### src/rtl/datamem_pipe.sv
// Single-port data memory with a request/response handshake and a 2-entry response FIFO.
// After reset the array is cleared one word per cycle before requests are accepted.
module datamem_pipe #(
  parameter int DATA_W = 32,
  parameter int DEPTH  = 128,
  parameter int ADDR_W = 32
) (
  input  logic              clk,
  input  logic              rst_n,
  input  logic              req_valid,
  output logic              req_ready,
  input  logic              req_we,
  input  logic [ADDR_W-1:0] req_addr,
  input  logic [DATA_W-1:0] req_wdata,
  input  logic [DATA_W/8-1:0] req_be,
  output logic              rsp_valid,
  input  logic              rsp_ready,
  output logic [DATA_W-1:0] rsp_rdata,
  output logic              rsp_err,
  output logic              init_done
);

  localparam int BYTES  = DATA_W / 8;
  localparam int LANE_W = $clog2(BYTES);
  localparam int IDX_W  = (DEPTH > 1) ? $clog2(DEPTH) : 1;
  localparam logic [ADDR_W-1:0] LANE_MASK = ADDR_W'((64'd1 << LANE_W) - 64'd1);

  typedef enum logic {S_INIT, S_RUN} state_t;

  state_t            state;
  state_t            next_state;
  logic [IDX_W-1:0]  clr_idx;
  logic [DATA_W-1:0] mem [DEPTH];

  logic [ADDR_W-1:0] word_addr;
  logic [IDX_W-1:0]  idx;
  logic              misaligned;
  logic              out_of_range;
  logic              req_err;
  logic              push;
  logic              pop;
  logic              wr_en;
  logic              clr_we;
  logic [DATA_W-1:0] push_data;

  logic [DATA_W-1:0] fifo_data [2];
  logic              fifo_err  [2];
  logic              wr_ptr;
  logic              rd_ptr;
  logic [1:0]        count;

  // Request decode: word index and the two error conditions.
  assign word_addr    = req_addr >> LANE_W;
  assign idx          = word_addr[IDX_W-1:0];
  assign misaligned   = |(req_addr & LANE_MASK);
  assign out_of_range = word_addr >= ADDR_W'(DEPTH);
  assign req_err      = misaligned | out_of_range;

  assign req_ready = (state == S_RUN) && (count < 2'd2);
  assign init_done = (state == S_RUN);
  assign push      = req_valid && req_ready;
  assign pop       = rsp_valid && rsp_ready;
  assign wr_en     = push && req_we && !req_err;
  assign clr_we    = (state == S_INIT) && rst_n;

  // Reads return the word as stored before the accepting edge.
  assign push_data = (req_we || req_err) ? '0 : mem[idx];

  assign rsp_valid = (count != 2'd0);
  assign rsp_rdata = rsp_valid ? fifo_data[rd_ptr] : '0;
  assign rsp_err   = rsp_valid && fifo_err[rd_ptr];

  // NOTE: state registers use non-blocking assignments so every flop samples pre-edge values.
  always_ff @(posedge clk or negedge rst_n) begin
    if (!rst_n) begin
      state   <= S_INIT;
      clr_idx <= '0;
    end else begin
      state <= next_state;
      if (state == S_INIT) clr_idx <= clr_idx + 1'b1;
    end
  end

  // NOTE: next_state gets a default before the case so no latch is inferred.
  always_comb begin
    next_state = state;
    unique case (state)
      S_INIT:  if (clr_idx == IDX_W'(DEPTH - 1)) next_state = S_RUN;
      S_RUN:   next_state = S_RUN;
      default: next_state = S_INIT;
    endcase
  end

  // NOTE: the array has no reset; it is cleared by INIT, and clearing is held off while rst_n is low.
  always_ff @(posedge clk) begin
    if (clr_we) begin
      mem[clr_idx] <= '0;
    end else if (wr_en) begin
      for (int i = 0; i < BYTES; i++) begin
        if (req_be[i]) mem[idx][8*i +: 8] <= req_wdata[8*i +: 8];
      end
    end
  end

  always_ff @(posedge clk or negedge rst_n) begin
    if (!rst_n) begin
      count  <= 2'd0;
      wr_ptr <= 1'b0;
      rd_ptr <= 1'b0;
    end else begin
      if (push) wr_ptr <= ~wr_ptr;
      if (pop)  rd_ptr <= ~rd_ptr;
      case ({push, pop})
        2'b10:   count <= count + 2'd1;
        2'b01:   count <= count - 2'd1;
        default: count <= count;
      endcase
    end
  end

  // Payload storage needs no reset: it is only visible while count is nonzero.
  always_ff @(posedge clk) begin
    if (push) begin
      fifo_data[wr_ptr] <= push_data;
      fifo_err[wr_ptr]  <= req_err;
    end
  end

endmodule

### config.mk
export PLATFORM = asap7
export DESIGN_NAME = datamem_pipe
export DESIGN_NICKNAME = d
export VERILOG_FILES = /design/src/rtl/datamem_pipe.sv
export SDC_FILE = /design/constraint.sdc
export NUM_CORES = 2
export LEC_CHECK = 0
export ABC_AREA = 0
export BUFFER_PORTS_ARGS = -buffer_cell BUFx2_ASAP7_75t_R
export CAP_MARGIN = 20
export CORE_UTILIZATION = 40
export CORNER = TC
export DETAILED_ROUTE_END_ITERATION = 6
export SETUP_SLACK_MARGIN = 50.0
export SLEW_MARGIN = 20
export SYNTH_ARGS = -nofsm -noshare
export SYNTH_HDL_FRONTEND = slang
export SYNTH_MEMORY_MAX_BITS = 65536
export SYNTH_SLANG_ARGS = --single-unit
### constraint.sdc
# times in ps, capacitances in fF
create_clock -name clk -period 600 [get_ports clk]
set_clock_uncertainty 15 [all_clocks]
set_input_delay 180 -clock clk [delete_from_list [all_inputs] [get_ports clk]]
set_output_delay 180 -clock clk [all_outputs]
set_load 1 [all_outputs]
### asap7_excerpts/config.mk
# Some lines of asap7/config.mk
# The design's config.mk overrides what is set with ?=.
export DONT_USE_CELLS          = *x1p*_ASAP7* *xp*_ASAP7*
export DONT_USE_CELLS          += SDF* ICG*
export MIN_ROUTING_LAYER       ?= M2
export MIN_CLK_ROUTING_LAYER   ?= M4
export MAX_ROUTING_LAYER       ?= M7
### asap7_excerpts/tech.lef
# Some lines of asap7/lef/asap7_tech_1x_201209.lef
LAYER M1
  TYPE ROUTING ;
  DIRECTION VERTICAL ;
  PITCH 0.036 ;
  WIDTH 0.018 ;
END M1
LAYER M2
  TYPE ROUTING ;
  DIRECTION HORIZONTAL ;
  WIDTH 0.018 ;
  PITCH 0.045 0.036 ;
END M2
LAYER M3
  TYPE ROUTING ;
  DIRECTION VERTICAL ;
  PITCH 0.036 ;
  WIDTH 0.018 ;
END M3
LAYER M4
  TYPE ROUTING ;
  DIRECTION HORIZONTAL ;
  PITCH 0.048 ;
  WIDTH 0.024 ;
END M4
LAYER M5
  TYPE ROUTING ;
  DIRECTION VERTICAL ;
  PITCH 0.048 ;
  WIDTH 0.024 ;
END M5
LAYER M6
  TYPE ROUTING ;
  DIRECTION HORIZONTAL ;
  PITCH 0.064 ;
  WIDTH 0.032 ;
END M6
LAYER M7
  TYPE ROUTING ;
  DIRECTION VERTICAL ;
  PITCH 0.064 ;
  WIDTH 0.032 ;
  TYPE ROUTING ;
  DIRECTION VERTICAL ;
END M7
# Some lines of asap7/lef/asap7sc7p5t_28_R_1x_220121a.lef
SITE asap7sc7p5t
  CLASS CORE ;
  SIZE 0.054 BY 0.270 ;
END asap7sc7p5t
### asap7_excerpts/setRC.tcl
# Some lines of asap7/setRC.tcl
# kohm/um and fF/um, for estimates until the routed wires are extracted.
set_layer_rc -layer M2 -resistance 4.62311E-02 -capacitance 1.84542E-01
set_layer_rc -layer M3 -resistance 3.63251E-02 -capacitance 1.53955E-01
set_layer_rc -layer M4 -resistance 2.03083E-02 -capacitance 1.89434E-01
set_layer_rc -layer M5 -resistance 1.93005E-02 -capacitance 1.71593E-01
set_layer_rc -layer M6 -resistance 1.18619E-02 -capacitance 1.76146E-01
set_layer_rc -layer M7 -resistance 1.25311E-02 -capacitance 1.47030E-01
set_wire_rc -signal -resistance 3.23151E-02 -capacitance 1.73323E-01
set_wire_rc -clock -resistance 5.13971E-02 -capacitance 1.44549E-01
### asap7_excerpts/cells.lib
/* Parts of the Liberty data used for synthesis and timing (excerpt, values as in the source).
   Cells: for some kinds of gate, the type with the most instances after synthesis. Some cells of
   the worst setup path after synthesis are included. Delay tables are given for some arcs of that
   path. Further tables are examples, with their first few index points only. Units and nominal
   conditions, the same in each file, are given once. Everything else is left out. */
/* asap7/lib/NLDM/asap7sc7p5t_AO_RVT_TT_nldm_211120.lib.gz */
library (asap7sc7p5t_AO_RVT_TT_nldm_211120) {
  delay_model : table_lookup;
  capacitive_load_unit (1,ff);
  leakage_power_unit : "1pW";
  time_unit : "1ps";
  voltage_unit : "1V";
  nom_temperature : 25;
  nom_voltage : 0.7;
  operating_conditions (PVT_0P7V_25C) {
    process : 1;
    temperature : 25;
    voltage : 0.7;
  }
  cell (AO21x1_ASAP7_75t_R) {
    area : 0.08748;
    leakage_power () {
      value : 121.333;
    }
    pin (Y) {
      direction : output;
      function : "(A1 * A2) + (B)";
    }
    pin (A1) {
      direction : input;
      capacitance : 0.556025;
    }
    pin (A2) {
      direction : input;
      capacitance : 0.57002;
    }
    pin (B) {
      direction : input;
      capacitance : 0.570737;
    }
  }
}
/* asap7/lib/NLDM/asap7sc7p5t_INVBUF_RVT_TT_nldm_220122.lib.gz */
library (asap7sc7p5t_INVBUF_RVT_TT_nldm_211120) {
  cell (BUFx2_ASAP7_75t_R) {
    area : 0.0729;
    leakage_power () {
      value : 136.426;
    }
    pin (Y) {
      direction : output;
      function : "A";
    }
    pin (A) {
      direction : input;
      capacitance : 0.534279;
    }
  }
}
/* asap7/lib/NLDM/asap7sc7p5t_OA_RVT_TT_nldm_211120.lib.gz */
library (asap7sc7p5t_OA_RVT_TT_nldm_211120) {
  cell (OA21x2_ASAP7_75t_R) {
    area : 0.10206;
    leakage_power () {
      value : 177.822;
    }
    pin (Y) {
      direction : output;
      function : "(A1 * B) + (A2 * B)";
    }
    pin (A1) {
      direction : input;
      capacitance : 0.554684;
    }
    pin (A2) {
      direction : input;
      capacitance : 0.584891;
    }
    pin (B) {
      direction : input;
      capacitance : 0.572654;
    }
  }
}
/* asap7/lib/NLDM/asap7sc7p5t_SEQ_RVT_TT_nldm_220123.lib */
library (asap7sc7p5t_SEQ_RVT_TT_nldm_220123) {
  power_lut_template (passive_power_template_7x1) {
    variable_1 : input_transition_time;
  }
  cell (DFFHQNx1_ASAP7_75t_R) {
    area : 0.2916;
    leakage_power () {
      value : 229.737;
    }
    pin (QN) {
      direction : output;
      function : "IQN";
    }
    pin (CLK) {
      direction : input;
      capacitance : 0.474736;
      internal_power () {
        when : "(!D * !QN)";
        fall_power (passive_power_template_7x1) {
          index_1 ("5, 10");
          values ( \
            "0.573837, 0.570405" \
          );
        }
      }
    }
    pin (D) {
      direction : input;
      capacitance : 0.558822;
    }
    ff (IQN,IQNN) {
      clocked_on : "CLK";
      next_state : "!D";
    }
  }
}
/* asap7/lib/NLDM/asap7sc7p5t_SIMPLE_RVT_TT_nldm_211120.lib.gz */
library (asap7sc7p5t_SIMPLE_RVT_TT_nldm_211120) {
  lu_table_template (delay_template_7x7_x1) {
    variable_1 : input_net_transition;
    variable_2 : total_output_net_capacitance;
  }
  power_lut_template (power_template_7x7_x1) {
    variable_1 : input_transition_time;
    variable_2 : total_output_net_capacitance;
  }
  cell (NAND2x1_ASAP7_75t_R) {
    area : 0.08748;
    leakage_power () {
      value : 91.2355;
    }
    pin (Y) {
      direction : output;
      function : "(!A) + (!B)";
      internal_power () {
        related_pin : "B";
        rise_power (power_template_7x7_x1) {
          index_1 ("5, 10, 20");
          index_2 ("0.72, 1.44");
          values ( \
            "0.193895, 0.201608", \
            "0.186267, 0.19231", \
            "0.178721, 0.183319" \
          );
        }
      }
    }
    pin (A) {
      direction : input;
      capacitance : 0.990183;
    }
    pin (B) {
      direction : input;
      capacitance : 0.990331;
    }
  }
  cell (NOR2x2_ASAP7_75t_R) {
    area : 0.1458;
    pin (Y) {
      direction : output;
      function : "(!A * !B)";
      timing () {
        related_pin : "B";
        timing_sense : negative_unate;
        timing_type : combinational;
        cell_rise (delay_template_7x7_x1) {
          index_1 ("5, 10, 20, 40, 80, 160, 320");
          index_2 ("1.44, 2.88, 5.76, 11.52, 23.04, 46.08, 92.16");
          values ( \
            "8.34589, 11.2507, 17.0118, 28.2723, 50.7796, 95.738, 185.601", \
            "9.89096, 12.8734, 18.6496, 29.9308, 52.5435, 97.4514, 187.264", \
            "12.4282, 16.01, 21.7877, 33.1574, 55.6265, 100.49, 190.381", \
            "15.8227, 20.4957, 27.949, 39.6375, 62.1807, 107.256, 196.874", \
            "20.1114, 26.5314, 36.6688, 52.0416, 75.9927, 120.925, 210.315", \
            "25.5267, 34.1195, 47.5992, 68.4126, 100.217, 147.987, 238.288", \
            "32.1251, 43.3743, 61.5303, 89.5269, 132.023, 196.224, 293.337" \
          );
        }
      }
    }
    pin (A) {
      direction : input;
      capacitance : 1.93079;
    }
    pin (B) {
      direction : input;
      capacitance : 2.05083;
    }
  }
  cell (OR4x1_ASAP7_75t_R) {
    area : 0.10206;
    pin (Y) {
      direction : output;
      function : "(A) + (B) + (C) + (D)";
      timing () {
        related_pin : "D";
        timing_sense : positive_unate;
        timing_type : combinational;
        cell_fall (delay_template_7x7_x1) {
          index_1 ("5, 10, 20, 40, 80, 160, 320");
          index_2 ("0.72, 1.44, 2.88, 5.76, 11.52, 23.04, 46.08");
          values ( \
            "36.674, 40.7448, 47.3437, 58.3922, 78.1093, 115.792, 190.54", \
            "37.6846, 41.7428, 48.3407, 59.393, 79.099, 116.809, 191.546", \
            "39.549, 43.6281, 50.2253, 61.2706, 80.98, 118.685, 193.412", \
            "42.9612, 47.0284, 53.5922, 64.6341, 84.3385, 122.039, 196.768", \
            "47.8582, 52.0525, 58.8766, 70.0989, 89.9795, 127.712, 202.461", \
            "54.7942, 59.236, 66.3184, 77.8726, 98.0583, 136.125, 210.858", \
            "65.7483, 70.5089, 78.165, 90.1969, 110.737, 148.931, 224.166" \
          );
        }
      }
    }
    pin (A) {
      direction : input;
      capacitance : 0.596175;
    }
    pin (B) {
      direction : input;
      capacitance : 0.551855;
    }
    pin (C) {
      direction : input;
      capacitance : 0.547777;
    }
    pin (D) {
      direction : input;
      capacitance : 0.567232;
    }
  }
}
## Use of the excerpt's cells after synthesis

Instances and area:

| cell | count | area of all instances (µm²) |
|---|---|---|
| NAND2x1 | 4551 | 398.121 |
| DFFHQNx1 | 4162 | 1213.639 |
| OA21x2 | 3232 | 329.858 |
| AO21x1 | 2156 | 188.607 |
| BUFx2 | 1598 | 116.494 |
| OR4x1 | 195 | 19.902 |
| NOR2x2 | 10 | 1.458 |
| other types (42) | 6117 | 585.985 |
| all cells | 22021 | 2854.064 |

## Slew, load and delay along the worst setup path after synthesis

OpenSTA, ideal clock, no wires.

| start of the path | value |
|---|---|
| path kind | input to register |
| input arrival | 180.0 ps |

Arcs:

| cell | timing arc | edges | input transition (ps) | fanout | output load (fF) | arc delay (ps) | arrival at the output (ps) |
|---|---|---|---|---|---|---|---|
| OR4x1 | D -> Y | fall -> fall | 0.0 | 2 | 1.58 | 40.4 | 220.4 |
| OR4x1 | D -> Y | fall -> fall | 20.2 | 1 | 0.63 | 39.1 | 259.5 |
| BUFx3 | A -> Y | fall -> fall | 13.4 | 10 | 5.22 | 24.9 | 284.3 |
| OR5x1 | A -> Y | fall -> fall | 16.3 | 1 | 0.49 | 37.5 | 321.8 |
| OA31x2 | B1 -> Y | fall -> fall | 14.6 | 4 | 7.95 | 44.5 | 366.3 |
| NOR2x2 | B -> Y | fall -> rise | 34.4 | 9 | 16.71 | 48.0 | 414.3 |
| BUFx12f | A -> Y | rise -> rise | 78.0 | 10 | 20.38 | 37.7 | 452.0 |
| NAND2x2 | B -> Y | rise -> fall | 22.8 | 7 | 7.14 | 20.7 | 472.7 |
| BUFx6f | A -> Y | fall -> fall | 27.8 | 10 | 6.63 | 26.4 | 499.1 |
| NAND2x1 | B -> Y | fall -> rise | 12.7 | 1 | 0.57 | 10.4 | 509.5 |
| OA21x2 | B -> Y | rise -> rise | 16.8 | 1 | 0.56 | 22.2 | 531.7 |

| end of the path | value |
|---|---|
| data arrival time | 531.7 ps |
| required time | 567.0 ps |
| setup slack | 35.3 ps |

==> metrics <==
Simple-Gate Fraction of Synth Area=0.233; RR Endpoint=mem[19][22]; clock transition at the registers of the reported paths=16 ps; Initial Utilization=0.401; Sink Count=4174; CP Launch Type=input pin; total track usage=0.125; Crit. path cell count=10; vias in the first global route=171000; # DRC=0; Post-Syn Area=2850 um2; Final Hold Viols=0; placed cell areas=3010 um2; Rel. slew slack=0.0299; TritonCTS clock tree=built; max_cap viols=0; critical path required time=713 ps; Hold Startpoint=fifo_data[1][8]; setup violators final=0; routed vias=207000; CTS buffer count=222; Clock power frac=0.432; Critical Path, Cell by Cell=BUFx8 -> INVx4 -> BUFx24 -> BUFx24 -> BUFx12f -> OA211x2 -> AO21x1 -> AO221x1 -> OR4x1 -> AO32x1; RSZ-0062 raised after global routing=yes; dominant delay contributor by cell family on the critical path=buffers and inverters; drt wl/cell=3.41 um; H-tree levels=4; final antenna-violating net count=0; syn_area_per_cell=0.130 um2; Worst R2R Start=init_done; largest net degree at the start of global routing=76; register area share after synthesis=0.427; total chip power=17.3 mW; max-slew violations=0; Distinct cells, synth=49; largest family of logic cells by synthesized area=compound AO/OA/AOI/OAI gates; Port Buffers=roughly 110; final wirelength=a little over 80 mm; combinational power share=0.086; drt via density=between 8 and 9; reg-to-reg setup timing slack=56 ps; Final Instance Area=3130 um2; fmax=1760 MHz; clock root cell=BUFx16f; RePlAce Congestion=0.602; drt pass-1 iters=5; XOR/XNOR share of the synthesized area=0.000506; Die Area=about 7500 um2; CP max stage cell=BUFx12f; status=finished clean; Critical path origin=req_addr[3]; Ports=approximately 110; Sw Share=0.224; core area=between 7000 and 8000 um2; Power Internal=13.4 mW; Leakage=~3400 nW; die width=approximately 86 um; Worst Path Arrival=682 ps; Crit path buffers/inverters=5; Skew-Pair Late Insertion Delay=150 ps; Ant. Diodes=0; Compound-Gate Fraction of Synth Area=0.265; Slew @ Worst Pin=310 ps; Area Growth Syn to Fin=9.80%; sequential share of power=0.482; worst min path class=flop to flop; Yosys reg bits=4174; Sw Pwr=approximately 3.9 mW; slowest stage delay, CP=60 ps; Final period util=0.948; WS Path Type=input pin to flop; critical path endpoint=fifo_data[0][3]; global-route wire length before repair=114 mm; Adder-Cell Fraction of Synth Area=0; Gate Count Post-Synth=22000; cell mode on critical path=BUFx24; row count=between 300 and 400; clk buf depth=4; grt ovf=0; Final nets=between 20000 and 25000; layout cell share with drive strength beyond 1=0.379; Worst Path Max Fanout=49; Die Span Y=86.5 um; Worst setup EP type=flop; HPWL after detailed placement=57.8 mm; YS warnings=1; Final min period=569 ps; worst reg2reg path depth=11; Iter 0 DRT Violations=4839; peak supply drop=3.66 mV; Pwr per Cell Area=5510 nW/um2
## state kept, by name (all words and copies together), names as in the netlist
register   cells
rd_ptr         1
wr_ptr         1
count          2
mem         4096
fifo_data     64
fifo_err       2
init_done      1
clr_idx        7
## worst min path at each step
stage,cells after the start,endpoint,slack (ps)
floorplan,1,fifo_data[1][22],36
global placement,1,fifo_data[1][16],37
detailed placement,1,fifo_data[1][30],38
CTS,3,count[1],2
global route,3,count[1],26
finish,1,fifo_data[1][8],37
## synthesized netlist by cell type, drive strengths merged
| cell type | count | area share |
|---|---|---|
| AND2 | 843 | 0.026 |
| AND3 | 1179 | 0.036 |
| AND4 | 11 | 0.00041 |
| AND5 | 1 | 0.00010 |
| AO21 | 2170 | 0.067 |
| AO22 | 103 | 0.0047 |
| AO221 | 78 | 0.0040 |
| AO222 | 46 | 0.0028 |
| AO31 | 4 | 0.00033 |
| AO32 | 44 | 0.0018 |
| AO33 | 48 | 0.0025 |
| AOI21 | 15 | 0.00061 |
| AOI211 | 87 | 0.0053 |
| AOI22 | 76 | 0.0039 |
| AOI221 | 18 | 0.0013 |
| BUF | 2055 | 0.058 |
| DFFASRHQN | 12 | 0.0016 |
| DFFHQN | 4162 | 0.43 |
| INV | 1174 | 0.018 |
| NAND2 | 4761 | 0.15 |
| NAND3 | 2 | 0.00011 |
| NOR2 | 82 | 0.0027 |
| NOR3 | 1 | 0.000056 |
| OA21 | 3232 | 0.12 |
| OA211 | 1067 | 0.044 |
| OA22 | 12 | 0.00061 |
| OA221 | 2 | 0.00016 |
| OA222 | 23 | 0.0014 |
| OA31 | 1 | 0.000077 |
| OA33 | 6 | 0.00031 |
| OAI21 | 100 | 0.0041 |
| OAI22 | 95 | 0.0049 |
| OR2 | 150 | 0.0046 |
| OR3 | 99 | 0.0030 |
| OR4 | 196 | 0.0070 |
| OR5 | 56 | 0.0023 |
| TIEHI | 1 | 0.000015 |
| XNOR2 | 9 | 0.00051 |
## power groups by stage
stage                     clock [mW]  combinational (mW)  sequential (mW)
after floorplan                    0                1.02             8.59
after global placement             0                1.43             8.59
after detailed placement           0                1.43             8.59
after CTS                       7.48                1.48             8.33
after global routing            7.71                1.53             8.31
final                           7.46                1.49             8.32
## per-stage QoR
stage	utilization	setup slack [ps]	cells	hold slack (ps)	setup TNS (ps)
6_report	0.441	31.0	23900	37.5	0
4_1_cts	0.441	29.3	23900	2.06	0
3_3_place_gp	0.423	-48.1	23500	37.0	-84524
3_5_place_dp	0.423	-45.5	23500	37.7	-72559
5_1_grt	0.441	45.7	23900	25.7	0
2_1_floorplan	-	37.9	22000	35.6	0
## cell type report
class                   count  area (um2)
clock inverters            44        4.78
well taps                1095        31.9
fillers                 33600        3980
clock buffers             363         120
inverters                1174        51.6
flip-flops and latches   4174        1220
repair buffers           2407         279
tie cells                  12       0.525
multi-input cells       14600        1430
## cells in the final DEF (no fill, tap or decap), types with 18 or more instances in the layout
cell type	n
NAND2x1	4419
DFFHQNx1	4162
OA21x2	3232
AO21x1	2156
BUFx3	1226
AND3x1	1179
INVx1	1167
OA211x2	1067
BUFx6f	1002
AND2x2	843
NAND2x2	342
BUFx24	234
OR4x1	195
OR2x2	150
BUFx2	133
AO22x1	103
OAI21x1	100
BUFx10	100
OR3x1	99
OAI22x1	95
AOI211x1	87
AO221x1	78
AOI22x1	76
NOR2x1	72
OR5x1	56
BUFx4f	49
AO33x2	48
AO222x2	46
AO32x1	44
INVx3	34
OA222x2	23
AOI221x1	18
## worst reg2reg max path: cells and delay by family, from the launching register on
kind,cells,stage delay (ps)
buffers and inverters,7,250
and+or+nand+nor,3,172
DFF,1,65
AOI/OAI and AO/OA,1,24
## layer usage
| layer | track usage | vias up | wire length, um |
|---|---|---|---|
| M7 | 0 | - | 0 |
| M6 | 0 | 0 | 10 |
| M3 | 0.252 | 12400 | 38900 |
| M4 | 0.0316 | 769 | 9320 |
| M5 | 0.0123 | 16 | 1190 |
| M2 | 0.311 | 119000 | 32100 |
| M1 | - | 75400 | - |
## cells by family (layout without fill, tap and decap cells)
group | Yosys count | after routing
buffers and inverters | 3229 | 3988
AND/OR/NAND/NOR | 7381 | 7381
flip-flops | 4174 | 4174
other | 1 | 12
AO/OA/AOI/OAI | 7227 | 7227
XOR/XNOR | 9 | 9
## what timing repair did
item                                    in CTS  in global routing
endpoints found under the setup margin      35                258
endpoints found under the hold margin       12                  0
hold buffers                                 1                  0
cloned                                       6                  1
pin swaps                                    6                  5
setup buffers                                6                  4
resized for setup                           33                  2
No activity file was read; power rests on OpenSTA's default activity.
